==> config.mk <==
export PLATFORM = asap7
export DESIGN_NAME = key_envelope_adsr_flat
export DESIGN_NICKNAME = d
export VERILOG_FILES = /design/src/rtl/key_envelope_adsr_if.sv /design/src/rtl/key_envelope_adsr.sv /design/src/flat_wrapper.sv
export SDC_FILE = /design/constraint.sdc
export NUM_CORES = 1
export LEC_CHECK = 0
export BUFFER_PORTS_ARGS = -buffer_cell BUFx3_ASAP7_75t_R
export CORE_MARGIN = 0.5
export CORE_UTILIZATION = 55
export CORNER = BC
export CTS_CLUSTER_SIZE = 12
export DETAILED_ROUTE_END_ITERATION = 10
export PLACE_DENSITY_LB_ADDON = 0.2
export SETUP_SLACK_MARGIN = 20.0
export SLEW_MARGIN = 20
export SYNTH_ARGS = -nofsm -noshare
export SYNTH_HDL_FRONTEND = slang
export SYNTH_SLANG_ARGS = --single-unit
==> constraint.sdc <==
# times in ps, capacitances in fF
create_clock -name clk -period 605 [get_ports clk]
set_input_delay 121 -clock clk [delete_from_list [all_inputs] [get_ports clk]]
set_output_delay 121 -clock clk [all_outputs]
set_load 5 [all_outputs]
==> src/rtl/key_envelope_adsr_if.sv <==
// rtl/key_envelope_adsr_if.sv - key input, tone sample and envelope outputs of one voice
interface key_envelope_adsr_if;
  logic        key_n;
  logic [10:0] sample_in;
  logic        gate;
  logic        active;
  logic [7:0]  env_level;
  logic [10:0] sample_out;

  modport master (
    output key_n,
    output sample_in,
    input  gate,
    input  active,
    input  env_level,
    input  sample_out
  );

  modport slave (
    input  key_n,
    input  sample_in,
    output gate,
    output active,
    output env_level,
    output sample_out
  );
endinterface

==> src/rtl/key_envelope_adsr.sv <==
// rtl/key_envelope_adsr.sv - key debounce, ADSR envelope and tone scaling for one voice
module key_envelope_adsr #(
  parameter int DEBOUNCE_CYC = 240000,
  parameter int TICK_DIV     = 4800,
  parameter int ATTACK_STEP  = 8,
  parameter int DECAY_STEP   = 2,
  parameter int SUSTAIN_LVL  = 160,
  parameter int RELEASE_STEP = 4
) (
  input  logic                clk,
  input  logic                rst,
  key_envelope_adsr_if.slave  bus
);

  localparam int DB_W = (DEBOUNCE_CYC > 1) ? $clog2(DEBOUNCE_CYC) : 1;
  localparam int TK_W = (TICK_DIV > 1) ? $clog2(TICK_DIV) : 1;
  localparam logic [DB_W-1:0] DB_LAST = DB_W'(DEBOUNCE_CYC - 1);
  localparam logic [TK_W-1:0] TK_LAST = TK_W'(TICK_DIV - 1);

  typedef enum logic [2:0] {
    S_IDLE,
    S_ATTACK,
    S_DECAY,
    S_SUSTAIN,
    S_RELEASE
  } state_t;

  logic            r_sync1;
  logic            r_sync2;
  logic            r_stable;
  logic [DB_W-1:0] r_db_cnt;
  logic [TK_W-1:0] r_tick_cnt;
  state_t          r_state;
  logic [7:0]      r_env;
  logic            r_active;
  logic [10:0]     r_sample_out;

  logic            w_gate;
  logic            w_tick;
  logic [8:0]      w_att_sum;
  logic [18:0]     w_product;

  // Stable holds the debounced raw pin level, so 1 means released.
  always_ff @(posedge clk or posedge rst) begin
    if (rst) begin
      r_sync1  <= 1'b1;
      r_sync2  <= 1'b1;
      r_stable <= 1'b1;
      r_db_cnt <= '0;
    end else begin
      r_sync1 <= bus.key_n;
      r_sync2 <= r_sync1;
      if (r_sync2 != r_stable) begin
        if (r_db_cnt == DB_LAST) begin
          r_stable <= r_sync2;
          r_db_cnt <= '0;
        end else begin
          r_db_cnt <= r_db_cnt + DB_W'(1);
        end
      end else begin
        r_db_cnt <= '0;
      end
    end
  end

  assign w_gate = ~r_stable;

  always_ff @(posedge clk or posedge rst) begin
    if (rst) begin
      r_tick_cnt <= '0;
    end else if (r_tick_cnt == TK_LAST) begin
      r_tick_cnt <= '0;
    end else begin
      r_tick_cnt <= r_tick_cnt + TK_W'(1);
    end
  end

  assign w_tick    = (r_tick_cnt == TK_LAST);
  assign w_att_sum = {1'b0, r_env} + 9'(ATTACK_STEP);

  // Gate changes are tested before the tick so a coincident tick leaves env untouched.
  always_ff @(posedge clk or posedge rst) begin
    if (rst) begin
      r_state  <= S_IDLE;
      r_env    <= 8'd0;
      r_active <= 1'b0;
    end else begin
      case (r_state)
        S_IDLE: begin
          r_env <= 8'd0;
          if (w_gate) begin
            r_state  <= S_ATTACK;
            r_active <= 1'b1;
          end
        end
        S_ATTACK: begin
          if (!w_gate) begin
            r_state <= S_RELEASE;
          end else if (w_tick) begin
            if (w_att_sum >= 9'd255) begin
              r_env   <= 8'd255;
              r_state <= S_DECAY;
            end else begin
              r_env <= w_att_sum[7:0];
            end
          end
        end
        S_DECAY: begin
          if (!w_gate) begin
            r_state <= S_RELEASE;
          end else if ({1'b0, r_env} <= 9'(SUSTAIN_LVL)) begin
            r_state <= S_SUSTAIN;
          end else if (w_tick) begin
            if ({1'b0, r_env} <= 9'(SUSTAIN_LVL) + 9'(DECAY_STEP)) begin
              r_env   <= 8'(SUSTAIN_LVL);
              r_state <= S_SUSTAIN;
            end else begin
              r_env <= r_env - 8'(DECAY_STEP);
            end
          end
        end
        S_SUSTAIN: begin
          if (!w_gate) begin
            r_state <= S_RELEASE;
          end
        end
        S_RELEASE: begin
          if (w_gate) begin
            r_state <= S_ATTACK;
          end else if (w_tick) begin
            if ({1'b0, r_env} <= 9'(RELEASE_STEP)) begin
              r_env    <= 8'd0;
              r_state  <= S_IDLE;
              r_active <= 1'b0;
            end else begin
              r_env <= r_env - 8'(RELEASE_STEP);
            end
          end
        end
        default: begin
          r_state  <= S_IDLE;
          r_env    <= 8'd0;
          r_active <= 1'b0;
        end
      endcase
    end
  end

  assign w_product = {8'd0, bus.sample_in} * {11'd0, r_env};

  always_ff @(posedge clk or posedge rst) begin
    if (rst) begin
      r_sample_out <= 11'd0;
    end else begin
      r_sample_out <= 11'(w_product >> 8);
    end
  end

  assign bus.gate       = w_gate;
  assign bus.active     = r_active;
  assign bus.env_level  = r_env;
  assign bus.sample_out = r_sample_out;

endmodule

==> src/flat_wrapper.sv <==
// flat-port wrapper written by rule: the top's interface ports become plain ports
module key_envelope_adsr_flat 
#(
  parameter int DEBOUNCE_CYC = 240000,
  parameter int TICK_DIV     = 4800,
  parameter int ATTACK_STEP  = 8,
  parameter int DECAY_STEP   = 2,
  parameter int SUSTAIN_LVL  = 160,
  parameter int RELEASE_STEP = 4
)
  (clk, rst, bus_key_n, bus_sample_in, bus_gate, bus_active, bus_env_level, bus_sample_out);
  key_envelope_adsr_if bus_i ();
  input  logic clk;
  input  logic rst;
  input wire logic [$bits(bus_i.key_n)-1:0] bus_key_n;
  input wire logic [$bits(bus_i.sample_in)-1:0] bus_sample_in;
  output wire logic [$bits(bus_i.gate)-1:0] bus_gate;
  output wire logic [$bits(bus_i.active)-1:0] bus_active;
  output wire logic [$bits(bus_i.env_level)-1:0] bus_env_level;
  output wire logic [$bits(bus_i.sample_out)-1:0] bus_sample_out;
  assign bus_i.key_n = bus_key_n;
  assign bus_i.sample_in = bus_sample_in;
  assign bus_gate = bus_i.gate;
  assign bus_active = bus_i.active;
  assign bus_env_level = bus_i.env_level;
  assign bus_sample_out = bus_i.sample_out;
  key_envelope_adsr #(.DEBOUNCE_CYC(DEBOUNCE_CYC), .TICK_DIV(TICK_DIV), .ATTACK_STEP(ATTACK_STEP), .DECAY_STEP(DECAY_STEP), .SUSTAIN_LVL(SUSTAIN_LVL), .RELEASE_STEP(RELEASE_STEP)) u_core (.clk(clk), .rst(rst), .bus(bus_i));
endmodule
Yosys cells after proc, flatten, opt, wreduce, memory -nomap -nowiden
Cells that the tools add are included.
W data, S select, Z words.
{"block": "op_classes", "muxes": 32, "multipliers": 1, "n_lt_le_gt_ge": 4, "reduce_logical": 6, "n_bitwise": 3, "eq_ne": 23, "add_sub_neg": 5}
{"op": "$mux W8", "n": 10}
{"op": "$mux W18", "n": 2}
{"op": "$mux W3", "n": 12}
{"op": "$pmux W8 S4", "n": 1}
{"op": "$mul A11 B8 Y19", "n": 1}
{"op": "$add A18 B1 Y18 const B", "n": 1}
{"op": "$eq A18 B18 Y1 const B", "n": 1}
{"op": "$le A8 B8 Y1 const B", "n": 2}
{"op": "$reduce_and A8 Y1", "n": 2}
{"op": "$pmux W3 S5", "n": 1}
{"op": "$add A13 B1 Y13 const B", "n": 1}
{"op": "$eq A13 B13 Y1 const B", "n": 1}
{"op": "$mux W13", "n": 1}
{"op": "$ne A2 B1 Y1 const B", "n": 6}
{"op": "$add A8 B4 Y9 const B", "n": 1}
{"op": "$ge A9 B8 Y1 const B", "n": 1}
{"op": "$le A8 B3 Y1 const B", "n": 1}
{"op": "$ne A2 B2 Y1 const B", "n": 4}
{"op": "$ne A4 B1 Y1 const B", "n": 2}
{"op": "$sub A8 B2 Y8 const B", "n": 1}
{"op": "$sub A8 B3 Y8 const B", "n": 1}
{"op": "$eq A3 B2 Y1 const B", "n": 2}
{"op": "$ne A3 B1 Y1 const B", "n": 2}
{"op": "$ne A3 B3 Y1 const B", "n": 2}
{"op": "other kinds (10)", "n": 15}
{"block": "word_totals", "word_cells": 83, "regBits": 57, "output_inout_bits": 21, "input_bits": 14}

Longest topological paths before layout
Gate-level depths: netlist (run 1).
{"block": "logic_depth", "ltp_word": 6, "mapped_depth": 19}

Worst setup path after synthesis (run 1)
OpenSTA, ideal clock, no wires.
{"block": "synth_timing", "kind": "in2reg", "start": "input bus_sample_in[1]", "end": "register u_core.r_sample_out[9], in the netlist u_core.bus.sample_out[9]", "slack_ps": 78.1, "t_required_ps": 590.3, "arrival_time_ps": 512.3, "setup_ps": 14.7, "path_buffers": 1, "path_stages": 17, "path_cell_list": "BUFx2 AND2x2 XNOR2x2 XNOR2x2 FAx1 INVx1 FAx1 INVx1 FAx1 OR2x2 AO21x1 OA211x2 AO21x1 AO21x1 OA211x2 OA22x2 XNOR2x2"}
{"block": "synth_between", "elab_chain_len": 1}
{"element": "start: declaration", "line": "flat_wrapper.sv:16", "rtl": "input wire logic [$bits(bus_i.sample_in)-1:0] bus_sample_in;"}
{"element": "$mul A11 B8 Y19", "line": "key_envelope_adsr.sv:149", "rtl": "assign w_product = {8'd0, bus.sample_in} * {11'd0, r_env};"}
{"element": "via u_core.w_product[17]", "line": "key_envelope_adsr.sv:41", "rtl": "logic [18:0] w_product;"}
{"element": "end signal: assignment", "line": "key_envelope_adsr.sv:155", "rtl": "r_sample_out <= 11'(w_product >> 8);"}
{"element": "end: declaration", "line": "key_envelope_adsr.sv:36", "rtl": "logic [10:0] r_sample_out;"}
The timed path passes the listed nets, and every way through them passes these cells.
A chain may end at the register's enable or synchronous reset.

Worst setup path after layout (run 1)
{"block": "layout_timing", "start": "register u_core.r_env[7], in the netlist u_core.bus.env_level[7]", "end": "register u_core.r_sample_out[9], in the netlist u_core.bus.sample_out[9]"}
{"block": "layout_between", "elab_chain_len": 1}
{"element": "start: declaration", "line": "key_envelope_adsr.sv:34", "rtl": "logic [7:0] r_env;"}
{"element": "start signal: assignment", "line": "key_envelope_adsr.sv:104", "rtl": "r_env <= w_att_sum[7:0];"}
{"element": "start signal: assignment", "line": "key_envelope_adsr.sv:115", "rtl": "r_env <= 8'(SUSTAIN_LVL);"}
{"element": "start signal: assignment", "line": "key_envelope_adsr.sv:118", "rtl": "r_env <= r_env - 8'(DECAY_STEP);"}
{"element": "$mul A11 B8 Y19", "line": "key_envelope_adsr.sv:149"}
{"element": "via u_core.w_product[17]", "line": "key_envelope_adsr.sv:41"}
The timed path passes the listed nets, and every way through them passes these cells.

==> results of run 1 <==
[routing by layer]
metal	global-route usage [%]	vias to the layer above	part of all wire [%]
M2	26.23	3242	38
M3	21.53	284	52
M4	1.646	29	8.3
M7	0	-	0
M5	2.165	2	1.5
M1	-	2147	-
M6	0	0	0
[per-stage QoR]
stage	utilization, %	std cells
final	61.59	841
after detailed placement	60.34	825
after floorplan	-	720
after global routing	61.59	841
after CTS	61.59	841
after global placement	60.34	825
[cells by family (layout without fill, tap and decap cells)]
logic type,Yosys count,count (layout),synth area share (%)
AOI/OAI and AO/OA,119,119,16.55
xor gates and xnor gates,48,48,9.325
adders and majority gates,60,60,13.57
buffers and inverters,140,171,8.320
DFF,57,57,26.12
other,1,57,0.05288
and+or+nand+nor,239,239,26.05
[cell type report]
class | instances | area, µm² | share of cell area (%)
Tap cell | 90 | 2.624 | 2.874
Tie cell | 57 | 2.493 | 2.730
Clock buffer | 15 | 1.779 | 1.948
Inverter | 114 | 4.986 | 5.460
Clock inverter | 1 | 0.07290 | 0.07982
Sequential cell | 57 | 21.61 | 23.66
Multi-Input combinational cell | 466 | 54.18 | 59.32
Timing Repair Buffer | 41 | 3.587 | 3.927
[where the power goes]
part	switching [W]	total (W)	internal [W]
clock network	0.0000516	0.000123	0.0000719
registers	0.000000995	0.0000848	0.0000838
logic	0.0000122	0.0000164	0.00000413
total	0.0000648	0.000225	0.000160
[registers in the layout, indices dropped and copies added, names as in the netlist]
name                   count
u_core.bus.sample_out     11
u_core.r_stable            1
u_core.r_state             3
u_core.bus.env_level       8
u_core.r_db_cnt           18
u_core.bus.active          1
u_core.r_sync1             1
u_core.r_sync2             1
u_core.r_tick_cnt         13
[worst reg2reg max path: cells and delay by family (launching register included)]
family	cells	stage delay [ps]
compound gates	6	124
xor+xnor	3	67
fa+ha+maj	3	123
buf+inv	3	73
flops	1	69
simple gates	2	58
[final timing paths]
check	startpoint	slack, ps	cells past startpoint	endpoint
worst max-delay path	u_core.bus.env_level[7]$_DFFE_PP0P_	77	17	u_core.bus.sample_out[9]$_DFF_PP0_
worst min-delay path	u_core.r_sync1$_DFF_PP1_	31	1	u_core.r_sync2$_DFF_PP1_
max in group asynchronous	rst	397	3	u_core.bus.sample_out[6]$_DFF_PP0_
worst max register to register	u_core.bus.env_level[7]$_DFFE_PP0P_	77	17	u_core.bus.sample_out[9]$_DFF_PP0_
worst min register to register	u_core.r_sync1$_DFF_PP1_	31	1	u_core.r_sync2$_DFF_PP1_
min in group asynchronous	rst	112	2	u_core.r_db_cnt[16]$_DFF_PP0_
[placed cells by master (no fill, tap or decap), drive strengths merged]
| cell type | instances |
|---|---|
| AND2 | 94 |
| AND3 | 25 |
| AND4 | 5 |
| AND5 | 3 |
| AO21 | 37 |
| AO211 | 6 |
| AO22 | 2 |
| AO221 | 5 |
| AO32 | 6 |
| AOI21 | 10 |
| AOI211 | 1 |
| AOI22 | 2 |
| BUF | 56 |
| DFFASRHQN | 57 |
| FA | 46 |
| INV | 115 |
| MAJ | 14 |
| NAND2 | 34 |
| NOR2 | 16 |
| OA21 | 17 |
| OA211 | 17 |
| OA22 | 1 |
| OAI21 | 11 |
| OAI22 | 4 |
| OR2 | 26 |
| OR3 | 28 |
| OR4 | 5 |
| OR5 | 3 |
| TIEHI | 57 |
| XNOR2 | 33 |
| XOR2 | 15 |
==> metrics.yaml, run 1 <==
layout:
  area_growth_pct: 10.42
  drive_above_1_share_pct: 37.95
  diodes: 0
  final_nets: 806
  nFillCells: 814
  design_area_um2: 91.33
route:
  drt-m2-wl_um: 539
  drt-initial-drc-count: 190
  drtPass1Iterations: 4
  via_per_inst: 6.782
  drc: 0
  vias: 5704
  wl_m4_um: 118
  wl_per_cell_um: 1.699
  postRouteAntennaNets: 0
  wirelength_um: 1429
  wl_m3_um: 749
die:
  dieArea_um2: 175.9
  design.core.area_um2: 148.3
  die_y_um: 13.26
  num_rows: 45
  ios: 35
  die_w_um: 13.26
  initial_core_util_pct: 55.78
clocking:
  cts-htree-levels: 3
  cts_tree: "done"
  post-cts-setup-buffers: 0
  clk_latency_ps: 46
  clock-sinks: 57
  clk_path_buf_depth: 2
  ctsResizeCount: 0
  cts_hold_buf: 0
  path_clk_slew_ps: 14
  numCtsBuffers: 9
  cts_root_buf: "BUFx4"
place:
  port_buffers: 34
  place_congestion: 0.5460
  pre_cts_ws_ps: 62.61
  place_area_um2: 89.48
  dpl.hpwl_um: 1131
power:
  p_total_w: 0.0002246
  power.density_mw_per_mm2: 2460
  p_leak_nw: 61.12
  ir_worst_vdd_mv: 1.114
yosys:
  yosysTopAreaCellShare_pct: 26.12
  yosys_most_used_dff: "DFFASRHQNx1"
  synthTopCellsByCount: "INVx1 (114), AND2x2 (93), DFFASRHQNx1 (57), FAx1 (46), AO21x1 (37)"
  syn_inst: 664
  avgSynthCellArea_um2: 0.1246
  ys_types: 37
  ys_warn_count: 1
  synth_top_cell_by_area: "DFFASRHQNx1"
  yosys.cell_count.top_type: "INVx1"
  yosysSeqAreaShare_pct: 26.12
  synth.top_cells.by_area: "DFFASRHQNx1 (26%), FAx1 (11%), AND2x2 (9.8%), XNOR2x2 (6.2%), INVx1 (6.0%)"
  syn_area_um2: 82.71
  synthArstFlopShare_pct: 100.0
  ys_ff_latch: 57
timing:
  max_freq_mhz: 1894
  relSlewSlack_pct: 47.51
  rsz0062_at_grt: "false"
  maxSlewViolCount: 0
  worst_pin_slew_ps: 168.0
  hold_ws_ps: 31.07
  finClkSkew_ps: 3.357
  timing.final.ws_setup_ps: 77.07
  finalHoldViolCount: 0
  fin_crit_ps: 527.9
  fin_crit_sh_pct: 87.26
  fin_tns_setup_ps: 0
  setup_viol: 0
critical_path:
  cp.arrival_ps: 559
  cp-end-kind: "flip-flop"
  path_class: "flip-flop to flip-flop"
  max_stage_delay_ps: 69
  start_kind: "flip-flop"
  path_cells: "INVx1 > AND2x2 > XNOR2x2 > XNOR2x2 > FAx1 > INVx1 > FAx1 > INVx1 > FAx1 > OR2x2 > AO21x1 > OA211x2 > AO21x1 > AO21x1 > OA211x2 > OA22x2 > XNOR2x2"
  crit_fanout: 13
  path_delay_family: "adder cells"
  cp_data_required_time_ps: 636
  slowest_stage: "DFFASRHQNx1"
  critPathBufInv: 3
global_route:
  grt_pass1_vias: 5405
  grt_first_pass_wirelength_um: 2473
  grt_max_degree: 34
  overflow: 0
  grtUsageTotal_pct: 10.58
outcome:
  status: "finished, final reports clean"
min_path:
  hold_class: "flip-flop to flip-flop"
job:
  maxCapViolations: 0
No activity file was read; power rests on OpenSTA's default activity.
==> run 2, diff against run 1 <==
REMOVE_ABC_BUFFERS = 1   (was unset)
==> metrics.yaml, run 2 (synthesis results as in run 1) <==
place:
  place_area_um2: 89.48
  place_congestion: 0.5584
  pre_cts_ws_ps: 59.74
  dpl.hpwl_um: 1129
  port_buffers: 34
  dp_cells: 825
critical_path:
  path_depth: 17
  cp.arrival_ps: 563
  rr_startpoint: "u_core.bus.env_level[4]$_DFFE_PP0P_"
  path_cells: "INVx1 > AND2x2 > FAx1 > INVx1 > FAx1 > INVx1 > FAx1 > INVx1 > FAx1 > OR2x2 > AO21x1 > OA211x2 > AO21x1 > AO21x1 > OA211x2 > OA22x2 > XNOR2x2"
  endpoint: "u_core.bus.sample_out[9]$_DFF_PP0_"
  crit_fanout: 12
  start_kind: "flip-flop"
  rrSetupSlack_ps: 74
  ff2ff_path_depth: 17
  path_class: "flip-flop to flip-flop"
  cp-startpoint: "u_core.bus.env_level[4]$_DFFE_PP0P_"
  critPathBufInv: 4
  cp_data_required_time_ps: 637
  path_delay_family: "adder cells"
  cp-end-kind: "flip-flop"
  r2r_end: "u_core.bus.sample_out[9]$_DFF_PP0_"
  max_stage_delay_ps: 72
  slowest_stage: "DFFASRHQNx1"
global_route:
  grt.busiest_layer: "M2"
  overflow: 0
  use_m4_pct: 2.481
  grt_pass1_vias: 5480
  grt_max_degree: 36
  grt_first_pass_wirelength_um: 2465
  m2_usage_pct: 25.68
  use_m3_pct: 21.29
  grtUsageTotal_pct: 10.54
route:
  wl_per_cell_um: 1.702
  drt-initial-drc-count: 163
  drt-m2-wl_um: 538
  drc: 0
  wl_m3_um: 740
  wirelength_um: 1430
  vias: 5701
  wl_m4_um: 134
  via_per_inst: 6.787
  drtPass1Iterations: 4
  postRouteAntennaNets: 0
timing:
  timing.final.ws_setup_ps: 73.98
  rsz0062_at_grt: "false"
  fin_crit_sh_pct: 87.77
  finClkSkew_ps: 4.092
  worst_pin_slew_ps: 145.8
  relSlewSlack_pct: 54.44
  maxSlewViolCount: 0
  fin_crit_ps: 531.0
  setup_viol: 0
  fin_tns_setup_ps: 0
  hold_ws_ps: 30.97
  finalHoldViolCount: 0
  max_freq_mhz: 1883
die:
  ios: 35
  dieArea_um2: 175.9
  initial_core_util_pct: 55.78
  die_w_um: 13.26
  design.core.area_um2: 148.3
  num_rows: 45
  die_y_um: 13.26
layout:
  layout.cells.non_filler: 840
  design_area_um2: 90.95
  diodes: 0
  drive_above_1_share_pct: 37.87
  largest_reg_flops: 18
  final_nets: 806
  regMostFlops: "u_core.r_db_cnt"
  layout_common_cells: "INVx1 (114), AND2x2 (93), DFFASRHQNx1 (57), TIEHIx1 (57), FAx1 (46)"
  area_growth_pct: 9.960
  layout_commonest_cell: "INVx1"
clocking:
  clock-sinks: 57
  ctsResizeCount: 0
  cts-htree-levels: 3
  path_clk_slew_ps: 17
  cts_root_buf: "BUFx4"
  cts_hold_buf: 0
  numCtsBuffers: 9
  cts_tree: "done"
  post-cts-setup-buffers: 0
  clk_latency_ps: 47
  clk_path_buf_depth: 2
power:
  ir_worst_vdd_mv: 0.7741
  power.density_mw_per_mm2: 2242
  p_leak_nw: 60.75
job:
  maxCapViolations: 0
outcome:
  status: "finished, final reports clean"
min_path:
  hold_class: "flip-flop to flip-flop"
## run 2: layer usage
| metal | share of wire (%) | vias up |
|---|---|---|
| M3 | 52 | 312 |
| M7 | 0 | - |
| M4 | 9.4 | 27 |
| M2 | 38 | 3216 |
| M5 | 1.3 | 0 |
| M6 | 0 | 0 |
| M1 | - | 2146 |
## run 2: final cells by class
| class | count | area (µm²) |
|---|---|---|
| Tap cell | 90 | 2.624 |
| Tie cell | 57 | 2.493 |
| Multi-Input combinational cell | 466 | 54.18 |
| Clock buffer | 10 | 1.094 |
| Fill cell | 808 | 57.33 |
| Sequential cell | 57 | 21.61 |
| Clock inverter | 5 | 0.3791 |
| Timing Repair Buffer | 41 | 3.587 |
| Inverter | 114 | 4.986 |
## run 2: worst reg2reg max path: stages, from the launching register on
cell and delay [ps]:
DFFASRHQNx1 72, INVx1 41, AND2x2 33, FAx1 29
INVx1 14, FAx1 31, INVx1 15, FAx1 29
INVx1 14, FAx1 67, OR2x2 26, AO21x1 15
OA211x2 27, AO21x1 15, AO21x1 22, OA211x2 26
OA22x2 20, XNOR2x2 20
## run 2: worst min path at each step
stage          cells past startpoint                       end                startpoint  slack (ps)
6_report                           1  u_core.r_sync2$_DFF_PP1_  u_core.r_sync1$_DFF_PP1_          31
5_1_grt                            1  u_core.r_sync2$_DFF_PP1_  u_core.r_sync1$_DFF_PP1_          31
4_1_cts                            1  u_core.r_sync2$_DFF_PP1_  u_core.r_sync1$_DFF_PP1_          30
3_5_place_dp                       1  u_core.r_sync2$_DFF_PP1_  u_core.r_sync1$_DFF_PP1_          32
3_3_place_gp                       1  u_core.r_sync2$_DFF_PP1_  u_core.r_sync1$_DFF_PP1_          32
2_1_floorplan                      1  u_core.r_sync2$_DFF_PP1_  u_core.r_sync1$_DFF_PP1_          31
## run 2: metrics by stage
| stage | total power (W) | util (%) |
|---|---|---|
| 4_1_cts | 0.0002056 | 61.34 |
| 3_5_place_dp | 0.0001033 | 60.34 |
| 6_report | 0.0002039 | 61.34 |
| 3_3_place_gp | 0.0001031 | 60.34 |
| 5_1_grt | 0.0002116 | 61.34 |
| 2_1_floorplan | 0.00009605 | - |
## run 2: where the power goes
group | leakage (nW) | total (W) | switching [W] | internal [W]
Clock | 1.10 | 0.000103 | 0.0000557 | 0.0000471
Combinational | 53.8 | 0.0000164 | 0.0000123 | 0.00000413
Sequential | 5.89 | 0.0000847 | 0.00000100 | 0.0000837
Total | 60.7 | 0.000204 | 0.0000690 | 0.000135
==> run 3, diff against run 2 <==
PLACE_DENSITY = 0.75   (was unset)
PLACE_DENSITY_LB_ADDON = unset   (was 0.2)
==> metrics.yaml, run 3 (synthesis results as in run 1) <==
outcome:
  status: "finished, final reports clean"
power:
  p_sw_w: 0.00006927
  seq_power_share_pct: 37.3
  internal-power_w: 0.0001576
  p_sw_share_pct: 30.52
  share_comb_of_total_power_pct: 7.3
  ir_worst_vdd_mv: 1.051
  clock_power_share_pct: 55.4
  p_leak_nw: 61.22
  power.density_mw_per_mm2: 2484
route:
  drc: 0
  wirelength_um: 1431
  wl_m4_um: 138
  drtPass1Iterations: 4
  wl_m3_um: 756
  vias: 5722
  drt-m2-wl_um: 519
  drt-initial-drc-count: 193
  via_per_inst: 6.804
  wl_per_cell_um: 1.702
  postRouteAntennaNets: 0
global_route:
  grt_pass1_vias: 5485
  overflow: 0
  grt_first_pass_wirelength_um: 2457
  grt_max_degree: 34
  grtUsageTotal_pct: 10.40
timing:
  rsz0062_at_grt: "false"
  relSlewSlack_pct: 47.26
  fin_crit_ps: 525.4
  finClkSkew_ps: 3.038
  fin_crit_sh_pct: 86.84
  maxSlewViolCount: 0
  finalHoldViolCount: 0
  setup_viol: 0
  worst_pin_slew_ps: 168.8
  fin_tns_setup_ps: 0
  max_freq_mhz: 1903
die:
  dieArea_um2: 175.9
  ios: 35
  die_w_um: 13.26
  initial_core_util_pct: 55.78
  die_y_um: 13.26
  num_rows: 45
  design.core.area_um2: 148.3
clocking:
  cts_root_buf: "BUFx4"
  numCtsBuffers: 9
  cts_hold_buf: 0
  clock-sinks: 57
  ctsResizeCount: 0
  clk_latency_ps: 46
  post-cts-setup-buffers: 0
  cts-htree-levels: 3
  cts_tree: "done"
  path_clk_slew_ps: 16
  clk_path_buf_depth: 2
layout:
  diodes: 0
  regMostFlops: "u_core.r_db_cnt"
  largest_reg_flops: 18
  final_nets: 806
  layout_common_cells: "INVx1 (114), AND2x2 (93), DFFASRHQNx1 (57), TIEHIx1 (57), FAx1 (46)"
  layout_commonest_cell: "INVx1"
  finalCoreUtilization_pct: 61.61
  drive_above_1_share_pct: 37.95
  area_growth_pct: 10.45
place:
  port_buffers: 34
  dpl.hpwl_um: 1142
  place_congestion: 0.5451
critical_path:
  path_class: "flip-flop to flip-flop"
  start_kind: "flip-flop"
  cp_data_required_time_ps: 636
  cp-end-kind: "flip-flop"
  ff2ff_path_depth: 18
  crit_fanout: 14
  cp.arrival_ps: 556
min_path:
  hold_class: "flip-flop to flip-flop"
  hold-path-cell-count: 1
job:
  maxCapViolations: 0
-- run 3: changes by cell type in the layout (fill, tap and decap cells not counted), sizes merged --
| cell | delta |
|---|---|
| INV | -2 |
| BUF | +3 |
-- run 3: path summary, 6_finish.rpt --
| check | startpoint | end | slack, ps |
|---|---|---|---|
| worst max-delay path | u_core.bus.env_level[2]$_DFFE_PP0P_ | u_core.bus.sample_out[9]$_DFF_PP0_ | 80 |
| worst min-delay path | u_core.r_sync1$_DFF_PP1_ | u_core.r_sync2$_DFF_PP1_ | 32 |
| worst max register to register | u_core.bus.env_level[2]$_DFFE_PP0P_ | u_core.bus.sample_out[9]$_DFF_PP0_ | 80 |
| worst min register to register | u_core.r_sync1$_DFF_PP1_ | u_core.r_sync2$_DFF_PP1_ | 32 |
| max in group asynchronous | rst | u_core.bus.sample_out[3]$_DFF_PP0_ | 397 |
| min in group asynchronous | rst | u_core.r_db_cnt[17]$_DFF_PP0_ | 114 |
-- run 3: power by group through the flow --
stage / Clock (W) / Sequential [W] / Combinational [W]
global placement: 0 / 0.0000870 / 0.0000160
finish: 0.000126 / 0.0000847 / 0.0000165
detailed placement: 0 / 0.0000870 / 0.0000162
floorplan: 0 / 0.0000870 / 0.00000910
global route: 0.000132 / 0.0000846 / 0.0000174
CTS: 0.000128 / 0.0000847 / 0.0000163
-- run 3: critical path: stages, from the launching register on --
cell	delay (ps)
DFFASRHQNx1	40
BUFx3	24
INVx1	40
AND2x2	33
FAx1	30
INVx1	15
FAx1	31
INVx1	14
FAx1	29
INVx1	14
FAx1	66
OR2x2	26
AO21x1	15
OA211x2	27
AO21x1	15
AO21x1	21
OA211x2	26
OA22x2	20
XNOR2x2	20
-- run 3: through the flow --
stage          hold WS, ps  instance area (µm²)   power [W]  instances  worst slack (ps)
3_3_place_gp         31.75                89.48   0.0001029        825             68.04
4_1_cts              32.20                91.36   0.0002290        841             78.57
3_5_place_dp         31.48                89.48   0.0001032        825             58.82
2_1_floorplan        30.83                83.27  0.00009605        694             78.64
6_report             32.28                91.36   0.0002269        841             79.59
5_1_grt              33.03                91.36   0.0002344        841             53.60
-- run 3: layer usage --
layer	GRT usage (%)	vias up	part of all wire, %
M3	21.76	349	53
M4	1.737	26	9.6
M6	0	0	0
M5	1.812	0	1.2
M1	-	2146	-
M2	25.25	3201	36
M7	0	-	0
-- run 3: final cells by class --
cell class	instances	area (µm²)
repair buffers	41	3.587
inverters	114	4.986
clock buffers	13	1.633
well taps	90	2.624
clock inverters	3	0.2479
tie cells	57	2.493
flip-flops and latches	57	21.61
multi-input cells	466	54.18
fillers	825	56.92
